<file path="src/rtl/alu_issue_arbiter.sv">
// alu_issue_arbiter
//   Shares one ALU between two requesters (e.g. main pipeline and the
//   branch/address unit). Round-robin arbitration, one op in flight at a time.
//   The winning op is issued with a one-cycle alu_start pulse. ctrl_command is
//   held for the op's latency and keeps its last value between ops. A completion
//   token is then returned to the winner over a done_valid/done_ack handshake.
//
//   Opcodes: ADD=0 SUB=1 MUL=2 AND=3 OR=4. Anything above 4 is illegal. It is
//   not issued to the ALU, but it still completes with illegal_op=1.
//
// Parameters
//   MUL_CYCLES  ALU cycles for MUL, counted from the start cycle (1..15)
//   OPW         opcode / ctrl_command width
//
// Ports
//   clk, rst             rising-edge clock, async active-high reset
//   req0_valid/op/ready  requester 0 (ready is combinational)
//   req1_valid/op/ready  requester 1 (ready is combinational)
//   ctrl_command         opcode to ALU (registered)
//   alu_start            one-cycle start pulse (registered)
//   busy                 arbiter not idle (registered)
//   done_valid/done_id   completion token and its owner (registered)
//   illegal_op           completion was for an illegal opcode
//   done_ack             owner consumes the completion
//
// state    | meaning
// ---------+------------------------------------------------------------
// IDLE     | waiting for a request; the only state that accepts an op
// EXEC     | op issued to ALU (alu_start high if the op is legal)
// MUL_WAIT | multi-cycle MUL in progress; wait_cnt counts down to 0
// RESP     | completion presented; held until done_ack

module alu_issue_arbiter #(
  parameter int MUL_CYCLES = 3,
  parameter int OPW        = 4
) (
  input  logic           clk,
  input  logic           rst,
  input  logic           req0_valid,
  input  logic [OPW-1:0] req0_op,
  output logic           req0_ready,
  input  logic           req1_valid,
  input  logic [OPW-1:0] req1_op,
  output logic           req1_ready,
  output logic [OPW-1:0] ctrl_command,
  output logic           alu_start,
  output logic           busy,
  output logic           done_valid,
  output logic           done_id,
  output logic           illegal_op,
  input  logic           done_ack
);

  localparam logic [1:0] S_IDLE     = 2'd0;
  localparam logic [1:0] S_EXEC     = 2'd1;
  localparam logic [1:0] S_MUL_WAIT = 2'd2;
  localparam logic [1:0] S_RESP     = 2'd3;

  localparam logic [OPW-1:0] OP_MUL  = OPW'(2);
  localparam logic [OPW-1:0] OP_LAST = OPW'(4);

  // EXEC is the first MUL cycle and RESP follows the cycle in which the
  // counter reads zero, so the counter is loaded with MUL_CYCLES-2.
  localparam logic [3:0] MUL_LOAD = (MUL_CYCLES > 1) ? 4'(MUL_CYCLES - 2) : 4'd0;
  localparam logic       MUL_MULTI = (MUL_CYCLES > 1);

  logic [1:0]     state;
  logic [1:0]     state_nxt;
  logic [OPW-1:0] op_q;
  logic           id_q;
  logic           illegal_q;
  logic           last_grant;
  logic [3:0]     wait_cnt;

  logic           winner;
  logic           accept;
  logic [OPW-1:0] winner_op;
  logic           winner_legal;

  // Tie goes to the requester that did not win last time.
  always_comb begin
    winner = 1'b0;
    if (req0_valid && req1_valid) winner = ~last_grant;
    else if (req1_valid)          winner = 1'b1;
  end

  assign accept       = (state == S_IDLE) && (req0_valid || req1_valid);
  assign req0_ready   = accept && !winner;
  assign req1_ready   = accept && winner;
  assign winner_op    = winner ? req1_op : req0_op;
  assign winner_legal = (winner_op <= OP_LAST);

  always_comb begin
    state_nxt = state;
    case (state)
      S_IDLE:     if (accept) state_nxt = S_EXEC;
      S_EXEC: begin
        if (!illegal_q && (op_q == OP_MUL) && MUL_MULTI) state_nxt = S_MUL_WAIT;
        else                                             state_nxt = S_RESP;
      end
      S_MUL_WAIT: if (wait_cnt == 4'd0) state_nxt = S_RESP;
      S_RESP:     if (done_ack) state_nxt = S_IDLE;
      default:    state_nxt = S_IDLE;
    endcase
  end

  always_ff @(posedge clk or posedge rst) begin
    if (rst) begin
      state        <= S_IDLE;
      busy         <= 1'b0;
      done_valid   <= 1'b0;
      alu_start    <= 1'b0;
      ctrl_command <= '0;
      op_q         <= '0;
      id_q         <= 1'b0;
      illegal_q    <= 1'b0;
      last_grant   <= 1'b1;
      wait_cnt     <= 4'd0;
    end else begin
      state      <= state_nxt;
      busy       <= (state_nxt != S_IDLE);
      done_valid <= (state_nxt == S_RESP);
      // Registered outputs take their EXEC values on the accepting edge so
      // that alu_start and ctrl_command appear in the EXEC cycle itself.
      alu_start  <= accept && winner_legal;

      if (accept) begin
        op_q       <= winner_op;
        id_q       <= winner;
        illegal_q  <= !winner_legal;
        last_grant <= winner;
        // Illegal ops leave the ALU command untouched.
        if (winner_legal) ctrl_command <= winner_op;
      end

      if (state == S_EXEC)                             wait_cnt <= MUL_LOAD;
      else if (state == S_MUL_WAIT && wait_cnt != 4'd0) wait_cnt <= wait_cnt - 4'd1;
    end
  end

  assign done_id    = id_q;
  assign illegal_op = illegal_q;

endmodule

</file>
<file path="config.mk">
export PLATFORM = asap7
export DESIGN_NAME = alu_issue_arbiter
export DESIGN_NICKNAME = d
export VERILOG_FILES = /design/src/rtl/alu_issue_arbiter.sv
export SDC_FILE = /design/constraint.sdc
export NUM_CORES = 1
export LEC_CHECK = 0
export BUFFER_PORTS_ARGS = -buffer_cell BUFx4_ASAP7_75t_R
export CORE_MARGIN = 1.5
export CORE_UTILIZATION = 30
export CORNER = WC
export CTS_CLUSTER_SIZE = 12
export DETAILED_ROUTE_END_ITERATION = 6
export PLACE_DENSITY = 0.53
export REMOVE_ABC_BUFFERS = 1
export SLEW_MARGIN = 20
export SYNTH_ARGS = -nofsm -noshare
export SYNTH_HDL_FRONTEND = slang
export SYNTH_SLANG_ARGS = --single-unit
</file>
<file path="constraint.sdc">
# times in ps, capacitances in fF
create_clock -name clk -period 330 [get_ports clk]
set_input_delay 66 -clock clk [delete_from_list [all_inputs] [get_ports clk]]
set_output_delay 66 -clock clk [all_outputs]
set_load 1 [all_outputs]
</file>
After elaboration in Yosys (flattened, before gate mapping)
Index checks and enable logic that the tools add are counted.
- flip-flop bits (word level): 20
- bits of input ports: 13
- output and inout bits: 11
- word-level logic and storage cells: 45
- $add $sub $neg: 1
- magnitude comparators: 1
- equality and inequality tests: 5
- mux-type cells: 10
- bitwise operators: 1
- reductions and logical operators: 17
- operator list (cell ; number):
    $mux 4 ; 3
    $pmux 2 s4 ; 1
    $logic_and 1x1->1 ; 7
    $eq 2x2->1 const B ; 3
    $mux 2 ; 3
    $eq 4x2->1 const B ; 1
    $le 4x3->1 const B ; 1
    $logic_not 4->1 ; 1
    $reduce_bool 2->1 ; 2
    $reduce_bool 4->1 ; 1
    $sub 4x1->4 const B ; 1
    $logic_not 1->1 ; 3
    $mux 1 ; 3
    $eq 2x1->1 const B ; 1
    $logic_not 2->1 ; 1
    $reduce_and 2->1 ; 1
    $logic_or 1x1->1 ; 1
    $not 1->1 ; 1

Longest topological paths before layout
Gate-level depths: netlist of run 1.
- word-level depth: 5
- mapped depth: 7
- depth with buffers taken out: 5

Least setup slack after synthesis of run 1
Ideal clock, no wire load.
- path kind: reg-to-reg
- start point: register state[0]
- end point: register ctrl_command[2]
- library setup time: 32.4 ps
- arrival time: 350.5 ps
- data required time: 297.6 ps
- setup slack: -52.9 ps
- stages on the path, launching flop included: 8
- path buffers: 2
- period minus slack after synthesis: 382.9 ps
- path through: DFFASRHQNx1 -> BUFx6f -> AND2x4 -> AND3x1 -> AO32x2 -> NAND2x2 -> OA211x2 -> BUFx6f
- longest elaborated chain between the ends: 3
- RTL lines (item ; line ; source):
    start, declared ; 67 ; logic [1:0] state;
    start signal, assigned ; 120 ; state <= state_nxt;
    $logic_not 2->1 ; 87 ; assign accept = (state == S_IDLE) && (req0_valid || req1_valid);
    $logic_and 1x1->1 ; 87 ;
    $reduce_and 2->1 (no source line) ; - ;
    end signal, assigned ; 133 ; if (winner_legal) ctrl_command <= winner_op;
    end, declared ; 45 ; output logic [OPW-1:0] ctrl_command,
No other way between the ends.
A chain may end at the register's enable or synchronous reset.

Worst setup path in the final report of run 1
- start point: register state[1]
- end point: output req0_ready
- longest elaborated chain between the ends: 3
- RTL lines (item ; line ; source):
    $logic_not 2->1 ; 87 ;
    $logic_and 1x1->1 ; 87 ;
    $logic_and 1x1->1 ; 88 ; assign req0_ready = accept && !winner;
    end, declared ; 41 ; output logic req0_ready,
No other way between the ends.

==> metrics.md, run 1 <==
| Metric | Value |
|---|---|
| Main synth FF type | DFFASRHQNx1 |
| Pleak | ~0.24 uW |
| Synth Warn # | 1 |
| DR vias | 1,192 |
| Crit path max-delay family | flip-flops |
| Root Buffer | BUFx2 |
| Layout cell share with drive strength beyond 1 | 0.395 |
| Mean Syn Cell Area | 0.140 sq um |
| Fin cells | 231 |
| Routed WL | between 300 and 400 microns |
| Arr. time, crit path | approximately 300 ps |
| Placed Cells | about 220 |
| DR WL/cell | approximately 1.3 microns |
| Starting Density | 0.307 |
| Status | finished with violations |
| Post-route setup slack | -43.3 ps |
| Post-DP Area | about 22 sq um |
| Global route overflow | 0 |
| Minimum clock period | approximately 370 ps |
| Worst-Margin Slew | between 100 and 150 ps |
| Relative slew slack | 0.565 |
| Design area | about 23 sq um |
| Layout Nets | roughly 190 |
| Hold WC Path Type | primary input to flip-flop |
| Crit path required time | between 200 and 300 ps |
| Worst-Skew Late Latency | approximately 66 ps |
| RSZ-0062 raised after global routing | yes |
| Max Cap Violations | 0 |
| Largest net degree at the start of global routing | 21 |
| Top cell type's share of synthesized area | 0.458 |
| Worst-case clock buffer depth | 2 |
| Seq/Total Area, Yosys | 0.458 |
| Synth Register Bits | 20 |
| DR iter-0 viols | 21 |
| Area leader, netlist | DFFASRHQNx1 |
| Total Die Area | 109 sq um |
| P&R area growth vs syn | 36.6% |
| Critical Path End Type | output port |
| Slew Viols, Final | 0 |
| Yosys cell types | 27 |
| Worst-path clk slew | 49 ps |
| Num CTS Buffers | 3 |
| Endpoints failing hold | 0 |
| Vias in the first global route | 1,148 |
| Critical-path top delay cell | DFFASRHQNx1 |
| Kind of start point of the critical path | flip-flop |
| Gr usage total | 0.0353 |
| Setup CP Type | flip-flop to output port |
| Min Hold Slack | 42.5 ps |
| Critical path peak fanout | 3 |
| Die Y | 10.4 microns |
| IO buf count | 23 |
| Top area cells in the synthesized netlist | DFFASRHQNx1 46%, NAND2x1 5.8%, INVx1 5.5%, AO21x1 3.7%, OA21x2 3.7% |
| Final setup violation count | 14 |
| Drt pass-1 iters | 3 |
| CTS tree | done |
| Max Fclk | 2680 MHz |
| Antenna viol nets, final | 0 |
| Failing checks | negative setup slack |
| Place WS | -19.7 ps |
| Tcrit/Tclk final | 1.13 |
| Post-synthesis instance area | ~17 sq um |
| H-tree Lvls | 1 |
| Clk sinks | 20 |
| Asr flop ratio synth | 1.00 |
| Die W | 10.4 microns |
| Core region area | 53.9 sq um |
| Final Skew | 5.79 ps |
| Max stage delay on crit path | 107 ps |
| Buffers & Inverters on Critical Path | 2 |
| GPL Wtd Cong | just over 0.5 |
| Peak supply drop | 1920 uV |
| P per Cell Area | about 11,000 mW/mm^2 |
| Io pins | 24 |
| FILL cells | 298 |
| DRC viols | 0 |
| First-pass GRT wire length | about 500 microns |
| Row cnt | 27 |
| Ant diodes | 0 |
| Vias per cell | roughly 5.2 |
| Mapped Cells | between 100 and 150 |
| Hpwl dp | 245 microns |
| Critical Path, Cell by Cell | AND2x4, BUFx6f, OAI21x1, NOR2x1, BUFx4f |
==> area by class of cell <==
class                   count  area, sq um  area share
inverters                  21        0.919      0.0406
repair buffers             45         4.21       0.186
clock buffers               3        0.219     0.00966
flip-flops and latches     20         7.58       0.335
well taps                  54         1.57      0.0696
multi-input cells          68         7.25       0.320
tie cells                  20        0.875      0.0387
==> power by group <==
part | total [uW] | leakage, uW | internal (uW) | switching, uW
clock network | 22.9 | 0.00283 | 7.38 | 15.5
registers | 96.0 | 0.0478 | 81.5 | 14.5
logic | 129 | 0.190 | 70.4 | 58.9
==> flip-flops by register name (all words and copies together) (netlist names) <==
register	cells
last_grant	1
wait_cnt	4
op_q	4
illegal_op	1
done_id	1
done_valid	1
alu_start	1
state	2
ctrl_command	4
busy	1
==> per-layer routing <==
layer,global-route usage,vias up,routed length (microns)
M7,0,-,0
M4,0.0239,9,35
M5,0.00988,0,5
M2,0.0770,644,126
M6,0,0,0
M1,-,487,-
M3,0.0628,52,138
==> path summary, 6_finish.rpt <==
check / from / endpoint / slack, ps / depth (start not counted)
worst max-delay path: state[1] / req0_ready / -43 / 5
worst min-delay path: done_ack / state[1] / 42 / 3
worst max register to register: last_grant / ctrl_command[2] / -41 / 6
worst min register to register: op_q[3] / op_q[3] / 81 / 1
max in group asynchronous: rst / last_grant / 194 / 3
min in group asynchronous: rst / busy / 59 / 3
==> through the flow <==
| stage | total power [uW] | util | TNS [ps] |
|---|---|---|---|
| floorplan | 175 | - | -256 |
| global placement | 220 | 0.403 | -32.9 |
| detailed placement | 221 | 0.403 | -53.9 |
| CTS | 249 | 0.415 | -310 |
| global route | 260 | 0.420 | -483 |
| finish | 248 | 0.420 | -320 |
==> logic make-up (layout without fill, tap and decap cells) <==
group                      Yosys count  after routing  synth area share
adders and majority gates            1              1           0.00792
other                                1             20           0.00264
and+or+nand+nor                     34             34             0.195
DFF                                 20             20             0.458
buffers and inverters               29             69             0.108
AOI/OAI and AO/OA                   33             33             0.228
==> cell usage after synthesis (all sizes together) (3+ instances only) <==
library cell and number:
AND3 4, AOI21 5, OR3 4, BUF 8, AND2 4, NAND2 12
OA21 6, INV 21, DFFASRHQN 20, NOR2 5, OAI21 3, OA211 5
AO21 7
==> worst reg2reg max path: cells and delay by family (launching register included) <==
kind                   cells  stage delay, ps
buffers and inverters      2              73
flip-flops                 1             109
AND/OR/NAND/NOR            1              25
AO/OA/AOI/OAI              3             139
==> cells in the final DEF, fill, tap and decap left out <==
cell / synthesis / layout
INVx1: 21 / 21
BUFx4: 0 / 21
DFFASRHQNx1: 20 / 20
TIEHIx1: 1 / 20
BUFx2: 4 / 19
NAND2x1: 11 / 11
OA21x2: 6 / 6
OA211x2: 5 / 5
AOI21x1: 5 / 5
NOR2x1: 5 / 5
AO21x1: 7 / 4
AND3x1: 4 / 4
OR3x1: 4 / 4
BUFx3: 0 / 4
OAI21x1: 3 / 3
AO21x2: 0 / 3
BUFx6f: 4 / 3
AND2x4: 1 / 2
AND2x2: 3 / 2
AOI22x1: 2 / 2
AOI211x1: 2 / 2
AND5x1: 2 / 2
AO32x2: 1 / 1
NAND2x2: 1 / 1
MAJx2: 1 / 1
OAI22x1: 1 / 1
AO32x1: 1 / 1
AND4x1: 1 / 1
NAND3x1: 1 / 1
OR2x2: 1 / 1
BUFx4f: 0 / 1
==> what timing repair did <==
item                       CTS  global route
setup buffers                3             4
hold buffers                 0             0
setup endpoints to repair    9            18
resized for setup            9             3
pin swaps                    4             6
cloned                       0             0
(Power assumes the default switching activity.)
==> run 2: changes to the inputs <==
PLACE_DENSITY = not set   (was 0.53)
==> metrics.md, run 2 (synthesis gave the netlist of run 1 again) <==
| Metric | Value |
|---|---|
| Final Core Density | 0.415 (-0.00433) |
| Pleak | 0.235 uW (-2.2%) |
| Global route overflow | 0 (unchanged) |
| Largest net degree at the start of global routing | 18 (-14%) |
| Kind of start point of the critical path | flip-flop |
| Most frequent cells in the layout | 21 x BUFx4, 20 x INVx1, 20 x DFFASRHQNx1, 20 x TIEHIx1, 17 x BUFx2 |
| Fin cells | 229 (-0.87%) |
| DR WL/cell | 1.36 microns (+2.9%) |
| Max stage delay on crit path | 109 ps (+2 ps) |
| RSZ-0062 raised after global routing | yes |
| M4 WL | 30 microns (-14%) |
| Buffers & Inverters on Critical Path | 2 (unchanged) |
| Io pins | 24 (unchanged) |
| Hold WC Path Type | primary input to asynchronous set/reset pin |
| GPL Wtd Cong | 0.522 (+1.2%) |
| P per Cell Area | 11,200 mW/mm^2 (+1.8%) |
| Hpwl dp | 260 microns (+5.8%) |
| Worst-case clock buffer depth | 2 (unchanged) |
| Critical Path End Type | output port |
| Die Y | 10.4 microns (unchanged) |
| Final Skew | 7.91 ps (+2.12 ps) |
| Critical path peak fanout | 2 (-1) |
| Commonest non-fill, non-tap cell in the layout | BUFx4 |
| Gr usage total | 0.0368 (+0.00146) |
| FILL cells | 290 (-2.7%) |
| Endpoints failing hold | 0 (unchanged) |
| Max Cap Violations | 0 (unchanged) |
| Critical-path top delay cell | DFFASRHQNx1 |
| Setup CP Type | flip-flop to output port |
| Row cnt | 27 (unchanged) |
| P&R area growth vs syn | 35.2% |
| Post-route setup slack | -50.3 ps (-7.02 ps) |
| Placed Cells | 222 (-0.45%) |
| Final setup violation count | 12 (-2) |
| Multi-input gate area in the final layout | 7.22 sq um (-0.40%) |
| Slew Viols, Final | 0 (unchanged) |
| Layout cell share with drive strength beyond 1 | 0.383 (-0.0126) |
| H-tree Lvls | 1 (unchanged) |
| Max Used Layer | M5 |
| Layout Nets | 189 (-1.6%) |
| Num CTS Buffers | 3 (unchanged) |
| Peak supply drop | 1960 uV (+2.0%) |
| Crit path required time | 264 ps (about the same) |
| Antenna viol nets, final | 0 (unchanged) |
| Clk sinks | 20 (unchanged) |
| Root Buffer | BUFx2 |
| Routed WL | 311 microns (+2.0%) |
| DR vias | 1,199 (+0.59%) |
| Design area | 22.4 sq um (-1.0%) |
| DR iter-0 viols | 3 (-86%) |
| Top flop regs | ctrl_command: 4 flops, op_q: 4 flops, wait_cnt: 4 flops |
| Relative slew slack | 0.640 (+0.0750) |
| Routed wl M3 | 150 microns (+8.7%) |
| IO buf count | 23 (unchanged) |
| Die W | 10.4 microns (unchanged) |
| Worst-path clk slew | 57 ps (+8 ps) |
| Drt pass-1 iters | 2 (-1) |
| Vias in the first global route | 1,179 (+2.7%) |
| Worst-Skew Late Latency | 69 ps (+3 ps) |
| Vias per cell | 5.24 (+1.5%) |
| CTS tree | done |
| Ant diodes | 0 (unchanged) |
| DRC viols | 0 (unchanged) |
| Tcrit/Tclk final | 1.15 (+0.0213) |
| Critical Path, Cell by Cell | AND2x4, BUFx6f, OAI21x1, NOR2x1, BUFx4f |
| Status | finished with violations |
| CP Launch Point | state[1] |
| Total Die Area | 109 sq um (unchanged) |
| Starting Density | 0.307 (unchanged) |
| Max Fclk | 2630 MHz (-1.8%) |
| Reg area | 7.58 sq um (unchanged) |
| Failing checks | negative setup slack |
| Minimum clock period | 380 ps (+7.02 ps) |
| First-pass GRT wire length | 540 microns (+4.9%) |
| Arr. time, crit path | 314 ps (+7 ps) |
| Final Power | 250 uW (+0.77%) |
| Core region area | 53.9 sq um (unchanged) |
| Crit path max-delay family | flip-flops |
| Post-DP Area | 21.6 sq um (-0.47%) |
| Worst r2r src | state[1] |
| WL M2 | 123 microns (-2.4%) |
| Worst-Margin Slew | 115 ps (-24.0 ps) |
| Place WS | -19.3 ps (+0.335 ps) |
==> run 2: cell count changes in the layout (fill, tap and decap cells not counted) <==
cell and change:
INVx3 +1, INVx1 -1, BUFx6f -1, AO21x1 +2, INVx2 +1, AO21x2 -2
BUFx2 -2
==> run 2: report_power, final <==
group	total (uW)	switching, uW	internal, uW	leakage, uW
Combinational	128	59.6	68.4	0.183
Sequential	96.2	14.8	81.4	0.0478
Clock	25.9	17.5	8.40	0.00389
==> run 2: area by class of cell <==
cell class,instances,share of cell area
clock buffers,3,0.00977
clock inverters,1,0.00326
inverters,21,0.0417
multi-input cells,68,0.322
flip-flops and latches,20,0.339
well taps,54,0.0703
tie cells,20,0.0391
repair buffers,42,0.175
==> run 2: worst paths after layout <==
check,end,depth (start not counted),slack (ps)
worst max-delay path,req0_ready,5,-50
worst min-delay path,ctrl_command[3],3,32
worst max register to register,ctrl_command[2],6,-47
worst min register to register,op_q[3],1,81
max in group asynchronous,wait_cnt[1],4,184
min in group clk,state[1],3,38
==> run 2: tightest hold or removal path: cells and delay by family <==
family                 cells  cell delay (ps)
buffers and inverters      3               87
==> run 2: per-layer routing <==
layer,track usage,vias to the layer above
M1,-,482
M4,0.0224,11
M7,0,-
M2,0.0758,660
M3,0.0735,46
M5,0.00684,0
M6,0,0
==> run 2: what timing repair did <==
action | in CTS | in global routing
setup endpoints to repair | 13 | 16
hold endpoints to repair | 0 | 2
hold buffers | 0 | 1
setup buffers | 3 | 1
gates resized for setup | 9 | 4
pin swaps | 6 | 1
==> run 2: through the flow <==
stage / TNS, ps / hold WS (ps)
global placement: -43.9 / 83.1
floorplan: -256 / 80.7
finish: -340 / 31.6
detailed placement: -94.6 / 85.3
CTS: -335 / 4.63
global route: -478 / 26.1
==> run 3: changes to the inputs <==
CELL_PAD_IN_SITES_DETAIL_PLACEMENT = 0   (was not set)
CELL_PAD_IN_SITES_GLOBAL_PLACEMENT = 2   (was not set)
PLACE_DENSITY_LB_ADDON = 0.1   (was not set)
==> metrics.md, run 3 (synthesis gave the netlist of run 1 again) <==
| Metric | Value |
|---|---|
| DR WL/cell | 1.40 microns (+3.0%) |
| Total Die Area | 109 sq um (unchanged) |
| Critical Path End Type | output port |
| Routed wl M3 | 168 microns (+12%) |
| DR vias | 1,196 (-0.25%) |
| DRC viols | 0 (unchanged) |
| Die Y | 10.4 microns (unchanged) |
| Final Core Density | 0.426 (+0.0105) |
| Row cnt | 27 (unchanged) |
| Die W | 10.4 microns (unchanged) |
| Final setup violation count | 16 (+4) |
| Post-route setup slack | -48.4 ps (+1.97 ps) |
| Max Fclk | 2640 MHz (+0.52%) |
| Antenna viol nets, final | 0 (unchanged) |
| Worst hold start | done_ack |
| Minimum clock period | 378 ps (-1.97 ps) |
| Setup CP Type | flip-flop to output port |
| Kind of start point of the critical path | flip-flop |
| Final Skew | 8.30 ps (+0.387 ps) |
| Critical path peak fanout | 3 (+1) |
| Drt pass-1 iters | 2 (unchanged) |
| Largest net degree at the start of global routing | 21 (+3) |
| RSZ-0062 raised after global routing | yes |
| Top flop regs | ctrl_command: 4 flops, op_q: 4 flops, wait_cnt: 4 flops |
| First-pass GRT wire length | 535 microns (-0.93%) |
| Starting Density | 0.307 (unchanged) |
| DR iter-0 viols | 13 (+10) |
| Worst-Margin Slew | 140 ps (+24.8 ps) |
| Worst hold stages | 3 |
| R2R setup slack | -40 ps (+7 ps) |
| IO buf count | 23 (unchanged) |
| Tcrit/Tclk final | 1.15 (-0.00596) |
| Io pins | 24 (unchanged) |
| Vias per cell | 5.13 (-2.0%) |
| Hold WC Path Type | primary input to flip-flop |
| Global route overflow | 0 (unchanged) |
| P per Cell Area | 11,500 mW/mm^2 (+3.1%) |
| Placed Cells | 225 (+1.4%) |
| GPL Wtd Cong | 0.514 (-1.6%) |
| Endpoints failing hold | 0 (unchanged) |
| Routed WL | 326 microns (+4.8%) |
| Status | finished with violations |
| Root Buffer | BUFx2 |
| Most frequent cells in the layout | 21 x BUFx4, 20 x INVx1, 20 x DFFASRHQNx1, 20 x TIEHIx1, 19 x BUFx2 |
| Clk sinks | 20 (unchanged) |
| Ant diodes | 0 (unchanged) |
| Commonest non-fill, non-tap cell in the layout | BUFx4 |
| H-tree Lvls | 1 (unchanged) |
| CTS tree | done |
| R2r worst-path depth | 7 (+1) |
| M4 WL | 29 microns (-3.3%) |
| Worst-case clock buffer depth | 2 (unchanged) |
| Failing checks | negative setup slack |
| Relative slew slack | 0.563 (-0.0775) |
| Critical Path, Cell by Cell | AND2x4, BUFx6f, OAI21x1, NOR2x1, BUFx4f |
| Arr. time, crit path | 312 ps (-2 ps) |
| Core region area | 53.9 sq um (unchanged) |
| Crit path required time | 264 ps (about the same) |
| WHS Endpoint | state[1] |
| Critical-path top delay cell | DFFASRHQNx1 |
| Layout cell share with drive strength beyond 1 | 0.397 (+0.0138) |
| Worst-path clk slew | 56 ps (about the same) |
| Peak supply drop | 1990 uV (+1.1%) |
| Gr usage total | 0.0373 (+0.000582) |
| Pleak | 0.249 uW (+6.0%) |
| Worst r2r src | state[1] |
| Max stage delay on crit path | 108 ps (about the same) |
| Fin cells | 233 (+1.7%) |
| Max Cap Violations | 0 (unchanged) |
| Hpwl dp | 258 microns (-0.73%) |
| Layout Nets | 193 (+2.1%) |
| CTS Hold Bufs | 0 (unchanged) |
| Critical R2R Capture | ctrl_command[0] |
| Num CTS Buffers | 3 (unchanged) |
| WL M2 | 120 microns (-2.4%) |
| Vias in the first global route | 1,154 (-2.1%) |
| Worst-Skew Late Latency | 69 ps (about the same) |
| Slew Viols, Final | 0 (unchanged) |
| P&R area growth vs syn | 38.6% |
-- run 3: changes by cell type in the layout (fill, tap and decap cells not counted) --
cell | previous run | this run
BUFx6f | 2 | 4
BUFx8 | 0 | 1
BUFx3 | 4 | 3
BUFx4f | 1 | 2
INVx3 | 1 | 0
BUFx2 | 17 | 19
-- run 3: cell type report --
class / count / area, sq um
multi-input combinational: 68 / 7.22
tap: 54 / 1.57
inverter: 21 / 0.933
tie: 20 / 0.875
clock buffer: 4 / 0.394
fill: 311 / 31.0
sequential: 20 / 7.58
timing repair buffer: 46 / 4.39
-- run 3: timing repair --
item,4_1_cts,5_1_grt
gates resized for setup,7,4
pin swaps,4,3
endpoints found under the setup margin,14,17
setup buffers,3,3
-- run 3: through the flow --
| step | TNS, ps | instance area (sq um) | setup WS (ps) | power [uW] | hold WS [ps] |
|---|---|---|---|---|---|
| floorplan | -256 | 16.5 | -55.8 | 175 | 80.7 |
| global placement | -47.3 | 22.0 | -13.9 | 226 | 83.1 |
| detailed placement | -63.7 | 22.0 | -16.4 | 227 | 84.8 |
| CTS | -360 | 22.7 | -54.0 | 263 | 36.0 |
| global route | -510 | 23.0 | -59.1 | 276 | 35.2 |
| finish | -332 | 23.0 | -48.4 | 264 | 36.9 |
-- run 3: worst max-delay path by stage --
| stage | start | end | slack [ps] | cells after the start |
|---|---|---|---|---|
| detailed placement | req0_valid | ctrl_command[2] | -16 | 6 |
| global placement | req0_valid | ctrl_command[2] | -14 | 6 |
| CTS | state[1] | req0_ready | -54 | 5 |
| global route | state[1] | req0_ready | -59 | 5 |
| floorplan | state[0] | ctrl_command[2] | -56 | 5 |
| finish | state[1] | req0_ready | -48 | 5 |
-- run 3: power by group --
part | internal (uW) | switching (uW)
Sequential | 81.4 | 13.0
Combinational | 75.3 | 62.2
Clock | 15.3 | 17.0
-- run 3: worst max-delay path: cells and delay by family (launching register included) --
| kind | cells | cell delay [ps] |
|---|---|---|
| flops | 1 | 108 |
| simple gates | 2 | 65 |
| buf+inv | 2 | 56 |
| compound gates | 1 | 13 |
-- run 3: routing by layer --
layer,global-route usage,part of all wire,vias up
M3,0.0797,0.52,44
M2,0.0722,0.37,650
M7,0,0,-
M5,0.0141,0.021,0
M6,0,0,0
M4,0.0147,0.089,12
M1,-,-,490
